Note: the PDK is modified. The flow below ran on ASAP7 with modified .lib files, in which the cells' delays, pin capacitances and power were randomly rescaled. The results are therefore not those of the original ASAP7. The other PDK files (.lef, .gds, wire RC) are unchanged.

<file path="config.mk">
export PLATFORM = asap7
export DESIGN_NAME = dest_tag_pipeline
export DESIGN_NICKNAME = d
export VERILOG_FILES = /design/src/rtl/dest_tag_pipeline_pkg.sv /design/src/rtl/dest_tag_pipeline_sat_counter.sv /design/src/rtl/dest_tag_pipeline.sv
export SDC_FILE = /design/constraint.sdc
export NUM_CORES = 1
export LEC_CHECK = 0
export BC_NLDM_LIB_FILES = /design/modified/asap7sc7p5t_AO_RVT_FF_nldm_211120.lib /design/modified/asap7sc7p5t_INVBUF_RVT_FF_nldm_220122.lib /design/modified/asap7sc7p5t_OA_RVT_FF_nldm_211120.lib /design/modified/asap7sc7p5t_SIMPLE_RVT_FF_nldm_211120.lib /design/modified/asap7sc7p5t_SEQ_RVT_FF_nldm_220123.lib
export BUFFER_PORTS_ARGS = -buffer_cell BUFx2_ASAP7_75t_R
export CORE_ASPECT_RATIO = 2
export CORE_UTILIZATION = 55
export CORNER = BC
export DETAILED_ROUTE_END_ITERATION = 6
export PLACE_DENSITY = 0.9
export SKIP_LAST_GASP = 1
export SYNTH_ARGS = -nofsm -noshare
export SYNTH_HDL_FRONTEND = slang
export SYNTH_SLANG_ARGS = --single-unit
</file>
<file path="constraint.sdc">
# times in ps, capacitances in fF
create_clock -name clk -period 270 [get_ports clk]
set_clock_uncertainty 20 [all_clocks]
set_input_delay 27 -clock clk [delete_from_list [all_inputs] [get_ports clk]]
set_output_delay 27 -clock clk [all_outputs]
set_load 1 [all_outputs]
</file>
<file path="src/rtl/dest_tag_pipeline_pkg.sv">
// Shared types for the destination-tag pipeline: the per-stage tag record,
// the bubble value, and the stall/hold FSM states.
package dest_tag_pipeline_pkg;

    localparam int TAG_W = 4;

    typedef struct packed {
        logic [TAG_W-1:0] dst;
        logic             wr;
        logic             load;
    } stage_t;

    localparam stage_t BUBBLE = '{dst: '0, wr: 1'b0, load: 1'b0};

    typedef enum logic [1:0] {
        RUN      = 2'd0,
        LU_STALL = 2'd1,
        HOLD     = 2'd2
    } state_t;

endpackage

</file>
<file path="src/rtl/dest_tag_pipeline_sat_counter.sv">
// Saturating up-counter: it counts up by one on each cycle with inc high
// and holds at all-ones.
module sat_counter #(
    parameter int CNT_W = 16
) (
    input  logic             clk,
    input  logic             rst_n,
    input  logic             inc,
    output logic [CNT_W-1:0] count
);

    always_ff @(posedge clk or negedge rst_n) begin
        if (!rst_n) begin
            count <= '0;
        end else if (inc && (count != '1)) begin
            count <= count + 1'b1;
        end
    end

endmodule

</file>
<file path="src/rtl/dest_tag_pipeline.sv">
// Carries destination tags down EX/MEM/WB for the forwarding comparators and
// inserts EX bubbles for load-use stalls, flushes and empty ID slots.
module dest_tag_pipeline
    import dest_tag_pipeline_pkg::*;
#(
    parameter int CNT_W = 16
) (
    input  logic             clk,
    input  logic             rst_n,
    input  logic             id_valid,
    input  logic [TAG_W-1:0] id_dst,
    input  logic             id_wr,
    input  logic             id_load,
    input  logic             stall_in,
    input  logic             flush,
    input  logic             mem_hold,
    output logic             id_ready,
    output logic [TAG_W-1:0] ex_dst,
    output logic             ex_wr,
    output logic             ex_load,
    output logic [TAG_W-1:0] mem_dst,
    output logic             mem_wr,
    output logic [TAG_W-1:0] wb_dst,
    output logic             wb_wr,
    output logic             err_stall,
    output logic [CNT_W-1:0] stall_cnt,
    output logic [CNT_W-1:0] bubble_cnt
);

    state_t state, state_nxt;
    stage_t ex_q, mem_q, wb_q;
    logic   flush_pend;
    logic   advance;
    logic   ex_bubble;
    logic   err_set;

    assign advance   = !mem_hold;
    assign ex_bubble = stall_in | flush | flush_pend | !id_valid;
    assign id_ready  = !mem_hold & !stall_in;

    // A stall is legal only on the first cycle and only with a writing load in EX.
    assign err_set = stall_in &
                     (((state == RUN) & (!ex_q.load | !ex_q.wr)) | (state == LU_STALL));

    // NOTE: sequential state uses non-blocking assignments so all stages
    // sample their predecessors' pre-edge values.
    always_ff @(posedge clk or negedge rst_n) begin
        if (!rst_n) begin
            ex_q       <= BUBBLE;
            mem_q      <= BUBBLE;
            wb_q       <= BUBBLE;
            flush_pend <= 1'b0;
            err_stall  <= 1'b0;
            state      <= RUN;
        end else begin
            state <= state_nxt;
            if (err_set) begin
                err_stall <= 1'b1;
            end
            if (advance) begin
                wb_q       <= mem_q;
                mem_q      <= ex_q;
                ex_q       <= ex_bubble ? BUBBLE : '{dst: id_dst, wr: id_wr, load: id_load};
                flush_pend <= 1'b0;
            end else if (flush) begin
                flush_pend <= 1'b1;
            end
        end
    end

    // NOTE: next-state gets a default before the case so no latch is inferred.
    always_comb begin
        state_nxt = state;
        case (state)
            RUN:      if (mem_hold) state_nxt = HOLD;
                      else if (stall_in) state_nxt = LU_STALL;
            LU_STALL: if (mem_hold) state_nxt = HOLD;
                      else if (!stall_in) state_nxt = RUN;
            HOLD:     if (!mem_hold) state_nxt = stall_in ? LU_STALL : RUN;
            default:  state_nxt = RUN;
        endcase
    end

    assign ex_dst  = ex_q.dst;
    assign ex_wr   = ex_q.wr;
    assign ex_load = ex_q.load;
    assign mem_dst = mem_q.dst;
    assign mem_wr  = mem_q.wr;
    assign wb_dst  = wb_q.dst;
    assign wb_wr   = wb_q.wr;

    sat_counter #(.CNT_W(CNT_W)) u_stall_cnt (
        .clk   (clk),
        .rst_n (rst_n),
        .inc   (stall_in & advance),
        .count (stall_cnt)
    );

    sat_counter #(.CNT_W(CNT_W)) u_bubble_cnt (
        .clk   (clk),
        .rst_n (rst_n),
        .inc   (advance & ex_bubble),
        .count (bubble_cnt)
    );

endmodule

</file>
<file path="asap7_excerpts/config.mk">
# Some lines of asap7/config.mk
# A value set with ?= is a default, which the design's own settings replace.
export DONT_USE_CELLS          = *x1p*_ASAP7* *xp*_ASAP7*
export DONT_USE_CELLS          += SDF* ICG*
export IO_PLACER_H             ?= M4
export IO_PLACER_V             ?= M5
export MIN_ROUTING_LAYER       ?= M2
export MIN_CLK_ROUTING_LAYER   ?= M4
export MAX_ROUTING_LAYER       ?= M7
</file>
<file path="asap7_excerpts/tech.lef">
# Some lines of asap7/lef/asap7_tech_1x_201209.lef
LAYER M2
  TYPE ROUTING ;
  DIRECTION HORIZONTAL ;
  WIDTH 0.018 ;
  PITCH 0.045 0.036 ;
END M2
LAYER M3
  TYPE ROUTING ;
  DIRECTION VERTICAL ;
  PITCH 0.036 ;
  WIDTH 0.018 ;
END M3
LAYER M4
  TYPE ROUTING ;
  DIRECTION HORIZONTAL ;
  PITCH 0.048 ;
  WIDTH 0.024 ;
END M4
LAYER M5
  TYPE ROUTING ;
  DIRECTION VERTICAL ;
  PITCH 0.048 ;
  WIDTH 0.024 ;
END M5
LAYER M6
  TYPE ROUTING ;
  DIRECTION HORIZONTAL ;
  PITCH 0.064 ;
  WIDTH 0.032 ;
END M6
LAYER M7
  TYPE ROUTING ;
  DIRECTION VERTICAL ;
  PITCH 0.064 ;
  WIDTH 0.032 ;
  TYPE ROUTING ;
  DIRECTION VERTICAL ;
END M7
# Some lines of asap7/lef/asap7sc7p5t_28_R_1x_220121a.lef
SITE asap7sc7p5t
  CLASS CORE ;
  SIZE 0.054 BY 0.270 ;
END asap7sc7p5t
</file>
<file path="asap7_excerpts/setRC.tcl">
# Some lines of asap7/setRC.tcl
# kohm/um and fF/um, for estimates until the routed wires are extracted.
set_layer_rc -layer M2 -resistance 4.62311E-02 -capacitance 1.84542E-01
set_layer_rc -layer M3 -resistance 3.63251E-02 -capacitance 1.53955E-01
set_layer_rc -layer M4 -resistance 2.03083E-02 -capacitance 1.89434E-01
set_layer_rc -layer M5 -resistance 1.93005E-02 -capacitance 1.71593E-01
set_layer_rc -layer M6 -resistance 1.18619E-02 -capacitance 1.76146E-01
set_layer_rc -layer M7 -resistance 1.25311E-02 -capacitance 1.47030E-01
set_wire_rc -signal -resistance 3.23151E-02 -capacitance 1.73323E-01
set_wire_rc -clock -resistance 5.13971E-02 -capacitance 1.44549E-01
</file>
<file path="asap7_excerpts/modified/cells.lib">
/* Modified .lib (not the original ASAP7 values) */
/* Excerpt of the modified library that the flow read. It holds, for a selection of cell families,
   the type with the most instances after synthesis of run 1. Some cells of the worst setup path
   after layout of run 1 are included. Delay tables are given for some arcs of that path, cut to the
   rows and columns near its slews and loads. Further tables are examples, with their first few
   index points only. All files have the units and conditions of the first. Other cells, attributes
   and tables are omitted. */
/* /design/modified/asap7sc7p5t_AO_RVT_FF_nldm_211120.lib (modified) */
library (asap7sc7p5t_AO_RVT_FF_nldm_211120) {
  delay_model : table_lookup;
  capacitive_load_unit (1,ff);
  leakage_power_unit : "1pW";
  time_unit : "1ps";
  voltage_unit : "1V";
  nom_voltage : 0.77;
  lu_table_template (delay_template_7x7_x1) {
    variable_1 : input_net_transition;
    variable_2 : total_output_net_capacitance;
  }
  cell (AO21x1_ASAP7_75t_R) {
    area : 0.08748;
    leakage_power () {
      value : 112.361;
    }
    pin (Y) {
      direction : output;
      function : "(A1 * A2) + (B)";
      timing () {
        related_pin : "A1";
        timing_sense : positive_unate;
        timing_type : combinational;
        cell_rise (delay_template_7x7_x1) {
          index_1 ("5, 10");
          index_2 ("0.72, 1.44");
          values ( \
            "12.9208, 15.3044", \
            "13.8408, 16.2283" \
          );
        }
      }
    }
    pin (A1) {
      direction : input;
      capacitance : 0.638608;
      rise_capacitance : 0.638608;
      fall_capacitance : 0.629945;
    }
    pin (A2) {
      direction : input;
      capacitance : 0.653198;
      rise_capacitance : 0.653198;
      fall_capacitance : 0.653021;
    }
    pin (B) {
      direction : input;
      capacitance : 0.653497;
      rise_capacitance : 0.645623;
      fall_capacitance : 0.653497;
    }
  }
}
/* /design/modified/asap7sc7p5t_INVBUF_RVT_FF_nldm_220122.lib (modified) */
library (asap7sc7p5t_INVBUF_RVT_FF_nldm_211120) {
  lu_table_template (delay_template_7x7_x1) {
    variable_1 : input_net_transition;
    variable_2 : total_output_net_capacitance;
  }
  power_lut_template (power_template_7x7_x1) {
    variable_1 : input_transition_time;
    variable_2 : total_output_net_capacitance;
  }
  cell (BUFx2_ASAP7_75t_R) {
    area : 0.0729;
    leakage_power () {
      value : 102.635;
    }
    pin (Y) {
      direction : output;
      function : "A";
      timing () {
        related_pin : "A";
        timing_sense : positive_unate;
        timing_type : combinational;
        cell_rise (delay_template_7x7_x1) {
          index_1 ("5, 10, 20");
          index_2 ("1.44, 2.88, 5.76");
          values ( \
            "13.8596, 16.3575, 20.7867", \
            "15.525, 18.0165, 22.4483", \
            "18.4763, 20.9522, 25.3729" \
          );
        }
      }
    }
    pin (A) {
      direction : input;
      capacitance : 0.432782;
      rise_capacitance : 0.432782;
      fall_capacitance : 0.43253;
    }
  }
  cell (INVx1_ASAP7_75t_R) {
    area : 0.04374;
    leakage_power () {
      value : 59.3615;
    }
    pin (Y) {
      direction : output;
      function : "!A";
      timing () {
        related_pin : "A";
        timing_sense : negative_unate;
        timing_type : combinational;
        cell_rise (delay_template_7x7_x1) {
          index_1 ("5, 10, 20");
          index_2 ("0.72, 1.44, 2.88");
          values ( \
            "5.14806, 7.10554, 10.9386", \
            "6.61307, 8.77241, 12.5882", \
            "8.68634, 11.5546, 16.0743" \
          );
        }
      }
      internal_power () {
        related_pin : "A";
        rise_power (power_template_7x7_x1) {
          index_1 ("5, 10, 20");
          index_2 ("0.72, 1.44, 2.88");
          values ( \
            "0.135819, 0.139881, 0.143214", \
            "0.130771, 0.133215, 0.13569", \
            "0.132534, 0.133489, 0.134286" \
          );
        }
      }
    }
    pin (A) {
      direction : input;
      capacitance : 0.519624;
      rise_capacitance : 0.519595;
      fall_capacitance : 0.519624;
    }
  }
}
/* /design/modified/asap7sc7p5t_OA_RVT_FF_nldm_211120.lib (modified) */
library (asap7sc7p5t_OA_RVT_FF_nldm_211120) {
  lu_table_template (delay_template_7x7_x1) {
    variable_1 : input_net_transition;
    variable_2 : total_output_net_capacitance;
  }
  cell (OA21x2_ASAP7_75t_R) {
    area : 0.10206;
    leakage_power () {
      value : 112.473;
    }
    pin (Y) {
      direction : output;
      function : "(A1 * B) + (A2 * B)";
      timing () {
        related_pin : "A1";
        timing_sense : positive_unate;
        timing_type : combinational;
        cell_rise (delay_template_7x7_x1) {
          index_1 ("5, 10");
          index_2 ("1.44, 2.88");
          values ( \
            "21.1453, 24.5666", \
            "23.1212, 26.5433" \
          );
        }
      }
    }
    pin (A1) {
      direction : input;
      capacitance : 0.593623;
      rise_capacitance : 0.585715;
      fall_capacitance : 0.593623;
    }
    pin (A2) {
      direction : input;
      capacitance : 0.62255;
      rise_capacitance : 0.62255;
      fall_capacitance : 0.622484;
    }
    pin (B) {
      direction : input;
      capacitance : 0.610868;
      rise_capacitance : 0.610868;
      fall_capacitance : 0.604082;
    }
  }
}
/* /design/modified/asap7sc7p5t_SIMPLE_RVT_FF_nldm_211120.lib (modified) */
library (asap7sc7p5t_SIMPLE_RVT_FF_nldm_250407) {
  lu_table_template (delay_template_7x7) {
    variable_1 : input_net_transition;
    variable_2 : total_output_net_capacitance;
  }
  power_lut_template (power_template_7x7) {
    variable_1 : input_transition_time;
    variable_2 : total_output_net_capacitance;
  }
  cell (AND2x2_ASAP7_75t_R) {
    area : 0.08748;
    cell_leakage_power : 127.945;
    leakage_power () {
      value : 127.945;
    }
    pin (Y) {
      direction : output;
      function : "(A * B)";
      timing () {
        related_pin : "A";
        timing_sense : positive_unate;
        timing_type : combinational;
        cell_rise (delay_template_7x7) {
          index_1 ("5, 10");
          index_2 ("1.44, 2.88");
          values ( \
            "19.7907, 23.1795", \
            "21.1117, 24.4972" \
          );
        }
      }
    }
    pin (A) {
      direction : input;
      capacitance : 0.435456;
      rise_capacitance : 0.435456;
      fall_capacitance : 0.426762;
    }
    pin (B) {
      direction : input;
      capacitance : 0.444298;
      rise_capacitance : 0.443627;
      fall_capacitance : 0.444298;
    }
  }
  cell (NAND2x1_ASAP7_75t_R) {
    area : 0.08748;
    cell_leakage_power : 119.027;
    leakage_power () {
      value : 119.027;
    }
    pin (Y) {
      direction : output;
      function : "(!A) + (!B)";
      timing () {
        related_pin : "A";
        timing_sense : negative_unate;
        timing_type : combinational;
        cell_rise (delay_template_7x7) {
          index_1 ("5, 10, 20");
          index_2 ("0.72, 1.44");
          values ( \
            "9.84877, 12.3916", \
            "11.9304, 14.4884", \
            "15.6138, 18.6574" \
          );
        }
      }
    }
    pin (A) {
      direction : input;
      capacitance : 0.722917;
      rise_capacitance : 0.722917;
      fall_capacitance : 0.700358;
    }
    pin (B) {
      direction : input;
      capacitance : 0.723969;
      rise_capacitance : 0.72289;
      fall_capacitance : 0.723969;
    }
  }
  cell (NOR2x1_ASAP7_75t_R) {
    area : 0.08748;
    cell_leakage_power : 44.038;
    leakage_power () {
      value : 44.038;
    }
    pin (Y) {
      direction : output;
      function : "(!A * !B)";
      timing () {
        related_pin : "A";
        timing_sense : negative_unate;
        timing_type : combinational;
        cell_rise (delay_template_7x7) {
          index_1 ("5, 10");
          index_2 ("0.72, 1.44");
          values ( \
            "10.4339, 13.3389", \
            "12.3081, 15.3058" \
          );
        }
      }
    }
    pin (A) {
      direction : input;
      capacitance : 0.969602;
      rise_capacitance : 0.936948;
      fall_capacitance : 0.969602;
    }
    pin (B) {
      direction : input;
      capacitance : 0.982729;
      rise_capacitance : 0.982729;
      fall_capacitance : 0.980985;
    }
  }
  cell (OR3x1_ASAP7_75t_R) {
    area : 0.08748;
    pin (Y) {
      direction : output;
      function : "(A) + (B) + (C)";
      timing () {
        related_pin : "B";
        timing_sense : positive_unate;
        timing_type : combinational;
        cell_fall (delay_template_7x7) {
          index_1 ("20, 40");
          index_2 ("0.72, 1.44");
          values ( \
            "30.1162, 33.5409", \
            "34.8233, 38.3606" \
          );
        }
      }
      timing () {
        related_pin : "C";
        timing_sense : positive_unate;
        timing_type : combinational;
        cell_fall (delay_template_7x7) {
          index_1 ("10, 20, 40");
          index_2 ("2.88, 5.76");
          values ( \
            "36.7921, 46.69", \
            "39.0606, 48.9671", \
            "42.7569, 52.8034" \
          );
        }
      }
    }
    pin (A) {
      direction : input;
      capacitance : 0.477197;
      rise_capacitance : 0.477197;
      fall_capacitance : 0.476301;
    }
    pin (B) {
      direction : input;
      capacitance : 0.447627;
      rise_capacitance : 0.439066;
      fall_capacitance : 0.447627;
    }
    pin (C) {
      direction : input;
      capacitance : 0.471776;
      rise_capacitance : 0.462209;
      fall_capacitance : 0.471776;
    }
  }
  cell (OR4x1_ASAP7_75t_R) {
    area : 0.10206;
    cell_leakage_power : 84.6797;
    leakage_power () {
      value : 84.6797;
    }
    pin (Y) {
      direction : output;
      function : "(A) + (B) + (C) + (D)";
      timing () {
        related_pin : "B";
        timing_sense : positive_unate;
        timing_type : combinational;
        cell_fall (delay_template_7x7) {
          index_1 ("20, 40");
          index_2 ("2.88, 5.76");
          values ( \
            "46.0929, 56.7164", \
            "51.4967, 62.264" \
          );
        }
      }
    }
    pin (A) {
      direction : input;
      capacitance : 0.479559;
      rise_capacitance : 0.479559;
      fall_capacitance : 0.478427;
    }
    pin (B) {
      direction : input;
      capacitance : 0.447961;
      rise_capacitance : 0.439565;
      fall_capacitance : 0.447961;
    }
    pin (C) {
      direction : input;
      capacitance : 0.447004;
      rise_capacitance : 0.437756;
      fall_capacitance : 0.447004;
    }
    pin (D) {
      direction : input;
      capacitance : 0.460223;
      rise_capacitance : 0.450169;
      fall_capacitance : 0.460223;
    }
  }
  cell (TIEHIx1_ASAP7_75t_R) {
    area : 0.04374;
    cell_leakage_power : 1.57402;
    leakage_power () {
      value : 1.57402;
    }
    pin (H) {
      direction : output;
      function : "1";
    }
  }
  cell (XNOR2x2_ASAP7_75t_R) {
    area : 0.16038;
    cell_leakage_power : 162.083;
    leakage_power () {
      value : 162.083;
    }
    pin (Y) {
      direction : output;
      function : "(A * B) + (!A * !B)";
      timing () {
        related_pin : "B";
        timing_sense : non_unate;
        timing_type : combinational;
        cell_rise (delay_template_7x7) {
          index_1 ("10, 20, 40");
          index_2 ("1.44, 2.88, 5.76");
          values ( \
            "19.3557, 21.3725, 24.9921", \
            "21.7002, 23.7158, 27.3381", \
            "24.9058, 26.9234, 30.5476" \
          );
        }
      }
      internal_power () {
        related_pin : "B";
        rise_power (power_template_7x7) {
          index_1 ("5, 10");
          index_2 ("1.44, 2.88, 5.76");
          values ( \
            "1.5247, 1.54876, 1.56918", \
            "1.51013, 1.53276, 1.55443" \
          );
        }
      }
    }
    pin (A) {
      direction : input;
      capacitance : 0.757568;
      rise_capacitance : 0.753081;
      fall_capacitance : 0.757568;
    }
    pin (B) {
      direction : input;
      capacitance : 0.710038;
      rise_capacitance : 0.710038;
      fall_capacitance : 0.642752;
    }
  }
}
/* /design/modified/asap7sc7p5t_SEQ_RVT_FF_nldm_220123.lib (modified) */
library (asap7sc7p5t_SEQ_RVT_FF_nldm_220123) {
  lu_table_template (delay_template_7x7) {
    variable_1 : input_net_transition;
    variable_2 : total_output_net_capacitance;
  }
  power_lut_template (passive_power_template_7x1) {
    variable_1 : input_transition_time;
  }
  cell (DFFASRHQNx1_ASAP7_75t_R) {
    area : 0.37908;
    leakage_power () {
      value : 226.898;
    }
    pin (QN) {
      direction : output;
      function : "IQN";
      timing () {
        related_pin : "CLK";
        timing_sense : non_unate;
        timing_type : rising_edge;
        cell_fall (delay_template_7x7) {
          index_1 ("10, 20, 40");
          index_2 ("0.72, 1.44, 2.88, 5.76");
          values ( \
            "32.3464, 35.6812, 41.0503, 49.2362", \
            "34.7283, 38.0578, 43.4342, 51.6205", \
            "38.2559, 41.5826, 46.9512, 55.1441" \
          );
        }
      }
    }
    pin (CLK) {
      direction : input;
      capacitance : 0.467931;
      rise_capacitance : 0.467931;
      fall_capacitance : 0.467751;
      internal_power () {
        when : "(!D * !RESETN * !SETN * !QN)";
        rise_power (passive_power_template_7x1) {
          index_1 ("5, 10, 20");
          values ( \
            "0.34119, 0.336253, 0.331471" \
          );
        }
      }
    }
    pin (D) {
      direction : input;
      capacitance : 0.579789;
      rise_capacitance : 0.579789;
      fall_capacitance : 0.577075;
    }
    pin (RESETN) {
      direction : input;
      capacitance : 0.746705;
      rise_capacitance : 0.746705;
      fall_capacitance : 0.744282;
    }
    pin (SETN) {
      direction : input;
      capacitance : 1.08295;
      rise_capacitance : 1.08076;
      fall_capacitance : 1.08295;
    }
    ff (IQN,IQNN) {
      clear : "!SETN";
      clocked_on : "CLK";
      next_state : "!D";
      preset : "!RESETN";
    }
  }
}
</file>
The following results are with the modified .lib, not the original.
After elaboration in Yosys (flattened, before gate mapping)
Index checks and enable logic that the tools add are counted.
W data, S select, Z words.
{ "classes": {"order_cmp": 0, "shifts": 0, "bitwise_logic": 10, "mul": 0, "addsub": 2, "n_reduce_logical": 9, "mux": 10, "n_eq_ne": 8, "n_div": 0} }
{ "ops": {"columns": ["op", "count"], "rows": [
  ["$add A16 B1 Y16 const B", 2],
  ["$ne A16 B16 Y1 const B", 2],
  ["$mux W2", 5],
  ["$mux W6", 1],
  ["$ne A3 B3 Y1 const B", 2],
  ["$pmux W2 S3", 1],
  ["$and A1 B1 Y1", 5],
  ["$logic_not A1 Y1", 5],
  ["$or A1 B1 Y1", 5],
  ["$ne A2 B2 Y1 const B", 2],
  ["$mux W1", 3],
  ["$reduce_and A3 Y1", 1],
  ["$eq A2 B1 Y1 const B", 1],
  ["$eq A2 B2 Y1 const B", 1],
  ["$logic_and A1 B1 Y1", 2],
  ["$logic_not A2 Y1", 1]
]} }
{ "totals": {"ram_bits": 0, "n_memories": 0, "inputBits": 12, "latchBits": 0, "regBits": 52, "mem_bits_ro": 0, "wordCells": 51} }

Longest topological paths before layout
Gate-level depths: netlist of run 1.
{ "logic_depth": {"word_depth": 5, "depth_mapped": 6, "depth_no_buf": 5} }

Modules after synthesis
A second synthesis of run 1 with hierarchy kept.
{ "hier_totals": {"hier_cells": 242, "hier_area_um2": 38.039} }
{ "by_module_without_submodules": {"columns": ["mod", "instances", "area_each_um2", "cells_per_inst"], "rows": [
  ["sat_counter", 2, 12.451, 81],
  ["dest_tag_pipeline", 1, 13.137, 80]
]} }

Worst setup path before layout of run 1
OpenSTA, ideal clock, no wires.
{ "synth_path": {"path_type": "register to register", "startpoint": "reg u_bubble_cnt.count[1]", "endpoint": "reg u_bubble_cnt.count[11]", "arrival_time_ps": 222.8, "n_path_buf": 0, "synth_period_minus_slack_ps": 255.2, "setup_time_ps": 12.4, "setup_slack_ps": 14.8, "path_stages_with_launch": 6, "cell_sequence": "DFFASRHQNx1 OR3x1 OR4x1 OR4x1 OR3x1 XNOR2x2"} }
{ "synth_between": {"elab_chain_len": 2, "word_cells_on_any_way": 3, "classes_between": "add/sub: 1; eq/ne: 1; reduce/logical: 1"} }
{ "synth_lines": {"columns": ["item", "line", "source"], "rows": [
  ["start: declaration", "dest_tag_pipeline_sat_counter.sv:9", "output logic [CNT_W-1:0] count"],
  ["start signal: assignment", "dest_tag_pipeline_sat_counter.sv:16", "count <= count + 1'b1;"],
  ["parallel branches: the longest is 2 deep, another holds $add A16 B1 Y16", null, null]
]} }
Parallel ways; which one is timed is not known.
A chain may end at the register's enable or synchronous reset.

Worst setup path after layout of run 1
{ "layout_path": {"startpoint": "reg u_bubble_cnt.count[2]", "endpoint": "reg u_bubble_cnt.count[11]"} }
Same word-level chain as after synthesis.

Use of the excerpt's cells after synthesis of run 1
{ "synth_cell_usage": {"columns": ["lib_cell", "count", "area_um2"], "rows": [
  ["INVx1", 57, 2.493],
  ["DFFASRHQNx1", 52, 19.712],
  ["XNOR2x2", 21, 3.368],
  ["OR4x1", 19, 1.939],
  ["AND2x2", 18, 1.575],
  ["OR3x1", 14, 1.225],
  ["OA21x2", 13, 1.327],
  ["NAND2x1", 13, 1.137],
  ["AO21x1", 8, 0.700],
  ["NOR2x1", 7, 0.612],
  ["BUFx2", 5, 0.364],
  ["TIEHIx1", 1, 0.044],
  ["other types (11)", 22, 2.624],
  ["total", 250, 37.121]
]} }

Cell delays on the worst setup path of the routed design of run 1
Loads are pin plus wire capacitance. Wire resistance can move a delay away from a plain table lookup.
{ "layout_path_start": {"path_type": "register to register", "launch_clk_at_ps": 45.4} }
{ "layout_path_arcs": {"columns": ["lib_cell", "arc", "edge_in_out", "input_wire_delay_ps", "input_transition_ps", "output_load_fF", "arc_delay_ps"], "rows": [
  ["DFFASRHQNx1", "CLK to QN", "rise to fall", 0.0, 20.9, 1.80, 39.5],
  ["OR3x1", "C to Y", "fall to fall", 0.2, 18.2, 3.24, 39.8],
  ["OR4x1", "B to Y", "fall to fall", 0.2, 28.6, 3.26, 49.7],
  ["OR4x1", "B to Y", "fall to fall", 0.3, 31.6, 3.11, 49.8],
  ["OR3x1", "B to Y", "fall to fall", 0.4, 31.1, 0.89, 33.5],
  ["XNOR2x2", "B to Y", "fall to rise", 0.1, 13.2, 0.88, 19.3]
]} }
{ "layout_capture": {"arrival_time_ps": 278.4, "t_required_ps": 284.7, "setup_slack_ps": 6.3} }

The following results are with the modified .lib, not the original.
==> metrics.md, run 1 <==
| Metric | Value |
|---|---|
| Status | `completed` |
| Max Cap Viol | `0` |
| Post-Syn Area | `between 30 and 40 um^2` |
| Final Hold Vio Count | `0` |
| Period minus WS final | `~260 ps` |
| Critical path endpoint category | `register` |
| GP Congestion | `roughly 0.52` |
| Worst reg2reg path startpoint | `u_bubble_cnt.count[2]` |
| Slew @ Worst Pin | `187 ps` |
| Share of cells above drive strength 1 | `between 30 and 40%` |
| End-of-flow core utilization | `approximately 73%` |
| Die Wd | `roughly 8 um` |
| Layout area overhead | `29.3%` |
| RSZ-0062 raised after global routing | `no` |
| FF/Latch Area | `just under 20 um^2` |
| Ant. Diodes | `0` |
| # DRC | `0` |
| Number of global-route vias before repair | `between 2000 and 3000` |
| Largest fanout on the critical path | `5` |
| Via count | `around 2600` |
| CTS Buf Count | `5` |
| Setup TNS | `0 ps` |
| Synth warn | `1` |
| Critical path startpoint | `u_bubble_cnt.count[2]` |
| Dpl cell area | `46.2 um^2` |
| First-pass GRT wire length | `between 1000 and 1500 um` |
| Design Area, Final | `48.0 um^2` |
| # rows | `42` |
| Worst hold-check path type | `primary input to register` |
| Multi-input gate area | `around 15 um^2` |
| Leak Pwr | `around 28 nW` |
| Cell count after synthesis | `250` |
| Die ar. | `roughly 110 um^2` |
| Max_slew headroom | `between 40% and 50%` |
| Largest net degree at the start of global routing | `53` |
| DP Wirelength | `between 500 and 600 um` |
| Worst r2r path cells | `5` |
| Crit path to | `u_bubble_cnt.count[11]` |
| Arrival time worst endpoint | `278 ps` |
| Fillers | `~350` |
| Max Buffers Root-to-Sink | `2` |
| Register area share after synthesis | `a little over half` |
| Post-synth cell types | `23` |
| Drt first pass iters | `2` |
| Total Routing Usage GR | `under 10%` |
| # clock sinks | `52` |
| Final Power | `around 0.00089 W` |
| R2R setup slack | `6 ps` |
| I/O Buffers | `61` |
| Average wire per cell in the routed design | `1.46 um` |
| Syn avg cell area | `0.148 um^2` |
| Worst r2r dst | `u_bubble_cnt.count[11]` |
| Post-DR vias/cell | `~5.5` |
| Starting DRT DRC Count | `84` |
| Final period util | `a little over nine tenths` |
| H-tree levels | `2` |
| Clock-pin slew on the worst setup and hold paths | `around 21 ps` |
| IO Count | `62` |
| Root buffer cell | `BUFx4` |
| CTS tree | `built` |
| VDD IR max | `around 12 mV` |
| Max Clock Freq | `roughly 3800 MHz` |
| Vert. Die Dim | `about 14 um` |
| Grt total ovfl | `0` |
| Post-Route WL | `roughly 680 um` |
| Worst skew pair latency | `between 40 and 50 ps` |
| Final Setup Violations | `0` |
| Core area | `between 60 and 70 um^2` |
| Power Dens Cells | `18600 nW/um^2` |
| Routed Antenna Nets | `0` |
| Startpoint types | `register` |
| Max-slew violations | `0` |
| Initial Util | `a little under three fifths` |
| Layout net count | `a little under 400` |
| Critical Path RT | `between 200 and 300 ps` |
| Worst Path Class, Setup | `register to register` |
| #FFs+latches synth | `52` |
[critical path, stage by stage (launching register included)]
cell	delay (ps)
DFFASRHQNx1	40
OR3x1	40
OR4x1	50
OR4x1	50
OR3x1	34
XNOR2x2	19
[layout by cell type (no fill, tap or decap)]
| cell type | netlist | layout |
|---|---|---|
| AND2x2 | 18 | 18 |
| AND3x1 | 2 | 2 |
| AND4x1 | 1 | 1 |
| AO211x2 | 1 | 1 |
| AO21x1 | 8 | 8 |
| AO32x1 | 1 | 1 |
| AOI21x1 | 1 | 1 |
| BUFx2 | 5 | 72 |
| BUFx3 | 0 | 6 |
| BUFx4 | 0 | 5 |
| BUFx6f | 0 | 2 |
| DFFASRHQNx1 | 52 | 52 |
| INVx1 | 57 | 57 |
| NAND2x1 | 13 | 13 |
| NOR2x1 | 7 | 7 |
| NOR3x1 | 1 | 1 |
| OA211x2 | 1 | 1 |
| OA21x2 | 13 | 13 |
| OAI21x1 | 7 | 7 |
| OR2x2 | 3 | 3 |
| OR3x1 | 14 | 14 |
| OR4x1 | 19 | 19 |
| OR5x1 | 3 | 3 |
| TIEHIx1 | 1 | 52 |
| XNOR2x1 | 1 | 1 |
| XNOR2x2 | 21 | 21 |
[through the flow]
| stage | cells | hold WS (ps) | setup slack (ps) |
|---|---|---|---|
| floorplan | 301 | -7.37 | 14.8 |
| global placement | 445 | 13.5 | 14.9 |
| detailed placement | 445 | 14.3 | 6.78 |
| CTS | 462 | 0.723 | 4.46 |
| global route | 465 | 1.27 | 1.31 |
| finish | 465 | 2.89 | 6.28 |
[kinds of logic (layout without fill, tap and decap cells)]
kind of cell,after synthesis,in the layout,synth area share [%]
other,1,52,0.118
buffers and inverters,62,142,7.70
AOI/OAI and AO/OA,32,32,9.23
xor gates and xnor gates,22,22,9.54
and+or+nand+nor,81,81,20.3
DFF,52,52,53.1
[per-layer routing]
metal,share of wire (%),wire length [um],GRT usage [%]
M7,0,0,0
M6,0,0,0
M3,58,393,19.4
M2,29,195,14.2
M4,8.1,55,2.52
M5,5.2,35,3.62
[flip-flops by register name, summed over array words and instances (netlist names)]
signal              count
u_bubble_cnt.count     16
ex_load                 1
flush_pend              1
wb_wr                   1
mem_wr                  1
mem_dst                 4
state                   2
err_stall               1
u_stall_cnt.count      16
wb_dst                  4
ex_dst                  4
ex_wr                   1
[worst min path at each step]
| stage | from | cells past startpoint | end | slack [ps] |
|---|---|---|---|---|
| 6_report | flush | 5 | flush_pend | 3 |
| 5_1_grt | flush | 5 | flush_pend | 1 |
| 4_1_cts | flush | 5 | flush_pend | 0.7 |
| 3_5_place_dp | err_stall | 1 | err_stall | 14 |
| 3_3_place_gp | err_stall | 1 | err_stall | 14 |
| 2_1_floorplan | rst_n | 0 | err_stall | -7 |
[synth_stat cells]
library cell  instances  area, um^2
INVx1                57        2.49
AO211x2               1       0.233
NOR2x1                7       0.612
AO21x1                8       0.700
OR2x2                 3       0.262
XNOR2x2              21        3.37
OR4x1                19        1.94
NAND2x1              13        1.14
OA211x2               1       0.117
TIEHIx1               1      0.0437
XNOR2x1               1       0.175
OR3x1                14        1.22
OR5x1                 3       0.350
OAI21x1               7       0.816
BUFx2                 5       0.365
AND4x1                1       0.102
AND3x1                2       0.175
OA21x2               13        1.33
AND2x2               18        1.57
AO32x1                1       0.117
DFFASRHQNx1          52        19.7
NOR3x1                1       0.160
AOI21x1               1       0.117
[power breakdown]
group          switching (W)  internal [W]
registers          0.0000617      0.000346
clock network      0.0000803     0.0000682
logic               0.000129      0.000205
[what timing repair did]
item	CTS	global route
hold buffers	10	1
gates resized for setup	0	0
hold endpoints to repair	8	6
setup buffers	0	2
setup endpoints to repair	0	2
[final cells by class]
class	instances	share of cell area [%]
Multi-Input combinational cell	135	30.2
Inverter	57	5.19
Tie cell	52	4.74
Tap cell	84	5.10
Sequential cell	52	41.1
Clock buffer	7	1.67
Timing Repair Buffer	78	12.0
Power figures use the tool's default switching activity.
==> run 2, diff against run 1 <==
--- a/config.mk
+++ b/config.mk
@@ -5,13 +5,14 @@
 export SDC_FILE = /design/constraint.sdc
 export NUM_CORES = 1
 export LEC_CHECK = 0
+export ABC_AREA = 1
 export BC_NLDM_LIB_FILES = /design/modified/asap7sc7p5t_AO_RVT_FF_nldm_211120.lib /design/modified/asap7sc7p5t_INVBUF_RVT_FF_nldm_220122.lib /design/modified/asap7sc7p5t_OA_RVT_FF_nldm_211120.lib /design/modified/asap7sc7p5t_SIMPLE_RVT_FF_nldm_211120.lib /design/modified/asap7sc7p5t_SEQ_RVT_FF_nldm_220123.lib
 export BUFFER_PORTS_ARGS = -buffer_cell BUFx2_ASAP7_75t_R
 export CORE_ASPECT_RATIO = 2
-export CORE_UTILIZATION = 55
+export CORE_UTILIZATION = 57
 export CORNER = BC
 export DETAILED_ROUTE_END_ITERATION = 6
-export PLACE_DENSITY = 0.9
+export PLACE_DENSITY = 0.91
 export SKIP_LAST_GASP = 1
 export SYNTH_ARGS = -nofsm -noshare
 export SYNTH_HDL_FRONTEND = slang
The following results are with the modified .lib, not the original.
==> metrics.md, run 2 <==
| Metric | Value |
|---|---|
| Status | `completed` |
| GP Congestion | `roughly 0.55` |
| Worst Path Class, Setup | `register to register` |
| Most frequent cell after synthesis | `INVx1` |
| Synth area leader | `DFFASRHQNx1` |
| Clock-pin slew on the worst setup and hold paths | `roughly 24 ps` |
| Final Hold Vio Count | `0` |
| Critical Path RT | `roughly 290 ps` |
| Routed Antenna Nets | `0` |
| Power Dens Cells | `18200 nW/um^2` |
| Comb power frac | `between 40% and 50%` |
| CTS tree | `built` |
| Largest net degree at the start of global routing | `53` |
| DP Wirelength | `~660 um` |
| # DRC | `0` |
| Slew @ Worst Pin | `between 150 and 200 ps` |
| Primary FF master, synth | `DFFASRHQNx1` |
| Setup TNS | `0 ps` |
| IO Count | `62` |
| # clock sinks | `52` |
| Max-slew violations | `0` |
| Core area | `just over 80 um^2` |
| Root buffer cell | `BUFx4` |
| Vert. Die Dim | `about 15 um` |
| Hold_buf cts | `19` |
| Die ar. | `between 100 and 150 um^2` |
| Final period util | `approximately 84%` |
| RSZ-0062 raised after global routing | `no` |
| Post-synth cell types | `23` |
| Most common library cell in the layout ignoring fill and taps | `BUFx2` |
| Post-DR vias/cell | `between 5 and 6` |
| Final Setup Violations | `0` |
| Switching share of power | `just under 40%` |
| Fin cells | `562` |
| Via count | `between 3000 and 4000` |
| Final Power | `~0.0011 W` |
| # rows | `between 40 and 50` |
| Number of global-route vias before repair | `roughly 3100` |
| Most frequent cells in the layout | `81 x BUFx2, 63 x INVx1, 52 x DFFASRHQNx1, 52 x TIEHIx1, 46 x NAND2x1` |
| Layout net count | `479` |
| Total Routing Usage GR | `under 10%` |
| Max_slew headroom | `about two fifths` |
| Arrival time worst endpoint | `around 240 ps` |
| Synth warn | `1` |
| Grt total ovfl | `0` |
| Max Clock Freq | `approximately 4400 MHz` |
| Post-synth ARST share | `100%` |
| Startpoint types | `register` |
| Largest fanout on the critical path | `11` |
| #FFs+latches synth | `between 50 and 60` |
| Starting DRT DRC Count | `between 50 and 60` |
| VDD IR max | `approximately 4.2 mV` |
| Max Buffers Root-to-Sink | `2` |
| Share of cells above drive strength 1 | `between 30 and 40%` |
| Sequential Power Share | `about 40%` |
| Average wire per cell in the routed design | `1.51 um` |
| Cell count after synthesis | `about 330` |
| H-tree levels | `2` |
| Ant. Diodes | `0` |
| Period minus WS final | `~230 ps` |
| Layout area overhead | `23.5%` |
| Register area share after synthesis | `between 40% and 50%` |
| Syn avg cell area | `~0.14 um^2` |
| I/O Buffers | `61` |
| List of most frequent post-synthesis cells | `63 x INVx1, 52 x DFFASRHQNx1, 46 x NAND2x1` |
| Placed cell count | `approximately 530` |
| Max Cap Viol | `0` |
| Post-Syn Area | `around 47 um^2` |
| Worst hold-check path type | `primary input to register` |
| Psw | `approximately 0.0004 W` |
| Internal power | `roughly 0.00065 W` |
| Drt first pass iters | `3` |
| Setup bufs post-CTS | `0` |
| First-pass GRT wire length | `1400 um` |
| Largest cells by area after synthesis | `DFFASRHQNx1 42%, NAND2x1 8.5%, NAND3x1 8.2%` |
| Clock power share | `between 10 and 15%` |
| CTS Buf Count | `5` |
| # resized after CTS | `0` |
| Leak Pwr | `39.3 nW` |
| Yosys top cell area share | `about two fifths` |
| Die Wd | `approximately 8.4 um` |
| Critical path endpoint category | `register` |
| Worst skew pair latency | `47 ps` |
| Initial Util | `between 50% and 60%` |
| Post-Route WL | `about 850 um` |
| Largest regs | `u_bubble_cnt.count: 16 flops, u_stall_cnt.count: 16 flops` |
-- run 2: cell types whose count changed in the layout (fill, tap and decap cells not counted), sizes merged, moves of 6 or more --
| cell | before | now |
|---|---|---|
| XNOR2 | 22 | 0 |
| NAND3 | 0 | 24 |
| XOR2 | 0 | 26 |
| NOR2 | 7 | 54 |
| OR3 | 14 | 0 |
| OR4 | 19 | 0 |
| AND2 | 18 | 2 |
| INV | 57 | 74 |
| AO21 | 8 | 14 |
| AOI21 | 1 | 11 |
| OA21 | 13 | 2 |
| NAND2 | 13 | 57 |
-- run 2: layout make-up --
cell class,instances,area (um^2)
inverters,72,3.31
tie cells,52,2.27
well taps,94,2.74
repair buffers,82,5.99
multi-input cells,202,23.4
fillers,398,22.5
clock buffers,6,0.656
clock inverters,2,0.204
flip-flops and latches,52,19.7
-- run 2: critical path, stage by stage, from the launching register on --
cell and delay, ps:
DFFASRHQNx1 47, NOR2x1 24, NAND2x2 24, NOR2x2 25, NAND2x2 37, NAND3x1 14
XOR2x2 24
-- run 2: through the flow --
step	util (%)	setup slack (ps)	hold slack (ps)	area [um^2]
global placement	69.3	50.2	14.9	56.0
CTS	72.1	45.0	0.397	58.3
floorplan	-	63.4	-7.37	49.5
finish	72.1	42.9	3.94	58.3
global route	72.1	36.5	2.40	58.3
detailed placement	69.3	46.7	15.5	56.0
-- run 2: power groups by stage --
stage	clock, W	combinational, W	sequential (W)
after floorplan	0	0.000383	0.000417
after global placement	0	0.000473	0.000430
after detailed placement	0	0.000477	0.000433
after CTS	0.000156	0.000484	0.000425
after global routing	0.000164	0.000504	0.000430
final	0.000155	0.000481	0.000424
-- run 2: worst paths after layout --
path,startpoint,depth (start not counted),endpoint,slack (ps)
setup reg to reg,u_bubble_cnt.count[8],6,u_bubble_cnt.count[13],43
setup / recovery,u_bubble_cnt.count[8],6,u_bubble_cnt.count[13],43
min in group asynchronous,rst_n,2,u_stall_cnt.count[8],4
max in group asynchronous,rst_n,2,mem_dst[2],180
hold / removal,mem_hold,4,ex_dst[3],4
hold reg to reg,u_bubble_cnt.count[9],1,u_bubble_cnt.count[9],18
-- run 2: cell families after synthesis --
group	count (synthesis)	synth area share, %
AO/OA/AOI/OAI	39	8.95
XOR/XNOR	26	8.89
buffers and inverters	79	8.52
flip-flops	52	41.7
other	1	0.0926
AND/OR/NAND/NOR	137	31.8
-- run 2: routing by layer --
layer  up-vias  wire (um)  GRT usage (%)
M5           0         38           3.35
M3         146        504           21.0
M6           0          0              0
M1        1196          -              -
M7           -          0              0
M2        1641        244           15.6
M4          44         60           2.29
==> run 3, diff against run 2 <==
==> constraint.sdc (replaced) <==
# times in ps, capacitances in fF
create_clock -name clk -period 230 [get_ports clk]
set_clock_uncertainty 20 [all_clocks]
set_input_delay 23 -clock clk [delete_from_list [all_inputs] [get_ports clk]]
set_output_delay 23 -clock clk [all_outputs]
set_load 1 [all_outputs]
The following results are with the modified .lib, not the original.
==> metrics.md, run 3 (synthesis results as in run 2) <==
| Metric | Value |
|---|---|
| Status | `completed` |
| Starting DRT DRC Count | `30` |
| Share of cells above drive strength 1 | `between 30% and 40%` |
| # clock sinks | `52` |
| H-tree levels | `2` |
| Root buffer cell | `BUFx4` |
| Startpoint types | `register` |
| Arrival time worst endpoint | `~240 ps` |
| Multi-input gate area | `~23 um^2` |
| Critical Path RT | `about 250 ps` |
| Most common library cell in the layout ignoring fill and taps | `BUFx2` |
| Period minus WS final | `around 220 ps` |
| Largest net degree at the start of global routing | `30` |
| IO Count | `between 60 and 70` |
| GP Congestion | `slightly below 0.6` |
| Largest regs | `u_bubble_cnt.count: 16 flops, u_stall_cnt.count: 16 flops` |
| Max-slew violations | `0` |
| DP Wirelength | `around 700 um` |
| Max Cap Viol | `0` |
| M3 Wirelength | `around 530 um` |
| Max_slew headroom | `between 70% and 80%` |
| Setup TNS | `0 ps` |
| End-of-flow core utilization | `73.6%` |
| Drt first pass iters | `4` |
| First-pass GRT wire length | `approximately 1400 um` |
| Die Wd | `between 8 and 9 um` |
| # DRC | `0` |
| Average wire per cell in the routed design | `1.53 um` |
| Slew @ Worst Pin | `82.1 ps` |
| Core area | `between 80 and 90 um^2` |
| Layout net count | `491` |
| Number of global-route vias before repair | `around 3200` |
| CTS Buf Count | `5` |
| Post-DR vias/cell | `5.38` |
| Worst hold-check path type | `primary input to register` |
| Worst skew pair latency | `approximately 47 ps` |
| Worst Hold Depth | `5` |
| FF/Latch Area | `a little under 20 um^2` |
| Final period util | `a little over nine tenths` |
| Max Buffers Root-to-Sink | `2` |
| Crit path to | `u_bubble_cnt.count[15]` |
| Initial Util | `~58%` |
| RSZ-0062 raised after global routing | `no` |
| Power Dens Cells | `roughly 22000 nW/um^2` |
| Grt total ovfl | `0` |
| Vert. Die Dim | `14.9 um` |
| M4 wire len | `between 60 and 70 um` |
| DRT M2 WL | `about 240 um` |
| Worst reg2reg path startpoint | `u_bubble_cnt.count[1]` |
| Critical path startpoint | `u_bubble_cnt.count[1]` |
| Most frequent cells in the layout | `85 x BUFx2, 63 x INVx1, 52 x DFFASRHQNx1, 52 x TIEHIx1, 46 x NAND2x1` |
| Dpl cell area | `about 57 um^2` |
| Total Routing Usage GR | `~9.2%` |
| VDD IR max | `5.16 mV` |
| Worst Path Class, Setup | `register to register` |
| R2R setup slack | `~5.6 ps` |
| Final Hold Vio Count | `0` |
| Via count | `~3000` |
| Critical path endpoint category | `register` |
| Worst r2r path cells | `6` |
| Routed Antenna Nets | `0` |
| Design Area, Final | `approximately 60 um^2` |
| Post-Route WL | `about 880 um` |
| Layout area overhead | `26.1%` |
| I/O Buffers | `61` |
| # resized after CTS | `0` |
| Worst r2r dst | `u_bubble_cnt.count[15]` |
| Leak Pwr | `40.7 nW` |
| Hold WS | `roughly 7.4 ps` |
| Fillers | `approximately 370` |
| Clock-pin slew on the worst setup and hold paths | `between 20 and 25 ps` |
| Final Power | `about 0.0013 W` |
| CTS tree | `built` |
| Ant. Diodes | `0` |
| Final Setup Violations | `0` |
| Die ar. | `~130 um^2` |
| Max Clock Freq | `about 4500 MHz` |
| # rows | `47` |
| Largest fanout on the critical path | `11` |
run 3: critical path: stages, from the launching register on:
cell         delay (ps)
DFFASRHQNx1          49
NOR2x2               25
NAND2x2              21
NOR2x2               22
NAND2x2              32
BUFx3                23
AO31x2               16
run 3: metrics by stage:
step | setup slack (ps) | cells
finish | 5.57 | 574
global route | 0.281 | 574
CTS | 6.55 | 572
detailed placement | 9.88 | 540
global placement | 13.9 | 540
floorplan | 23.4 | 385
run 3: power breakdown:
part / total (W) / internal [W] / switching, W
registers: 0.000489 / 0.000395 / 0.0000940
clock network: 0.000204 / 0.000101 / 0.000104
logic: 0.000591 / 0.000309 / 0.000282
run 3: worst min-delay path by stage:
| stage | startpoint | endpoint | slack (ps) |
|---|---|---|---|
| after detailed placement | ex_load | ex_load | 15 |
| after global routing | rst_n | u_stall_cnt.count[5] | 6 |
| final | flush | flush_pend | 7 |
| after global placement | ex_load | ex_load | 15 |
| after CTS | flush | flush_pend | 6 |
| after floorplan | rst_n | err_stall | -11 |
run 3: layout make-up:
class | count | area share (%)
multi-input combinational | 202 | 39.4
sequential | 52 | 33.1
timing repair buffer | 94 | 11.8
inverter | 72 | 5.56
tap | 94 | 4.60
tie | 52 | 3.82
clock buffer | 7 | 1.57
clock inverter | 1 | 0.122
run 3: what timing repair did:
item / 4_1_cts / 5_1_grt
endpoints found under the hold margin: 30 / 0
hold buffers: 24 / 0
setup buffers: 0 / 2
setup endpoints to repair: 0 / 5
run 3: layer usage:
layer | vias up | share of wire, % | GRT usage (%)
M3 | 169 | 61 | 22.5
M2 | 1652 | 27 | 15.1
M6 | 0 | 0 | 0
M1 | 1222 | - | -
M5 | 0 | 4.9 | 3.84
M7 | - | 0 | 0
M4 | 47 | 7.1 | 2.63
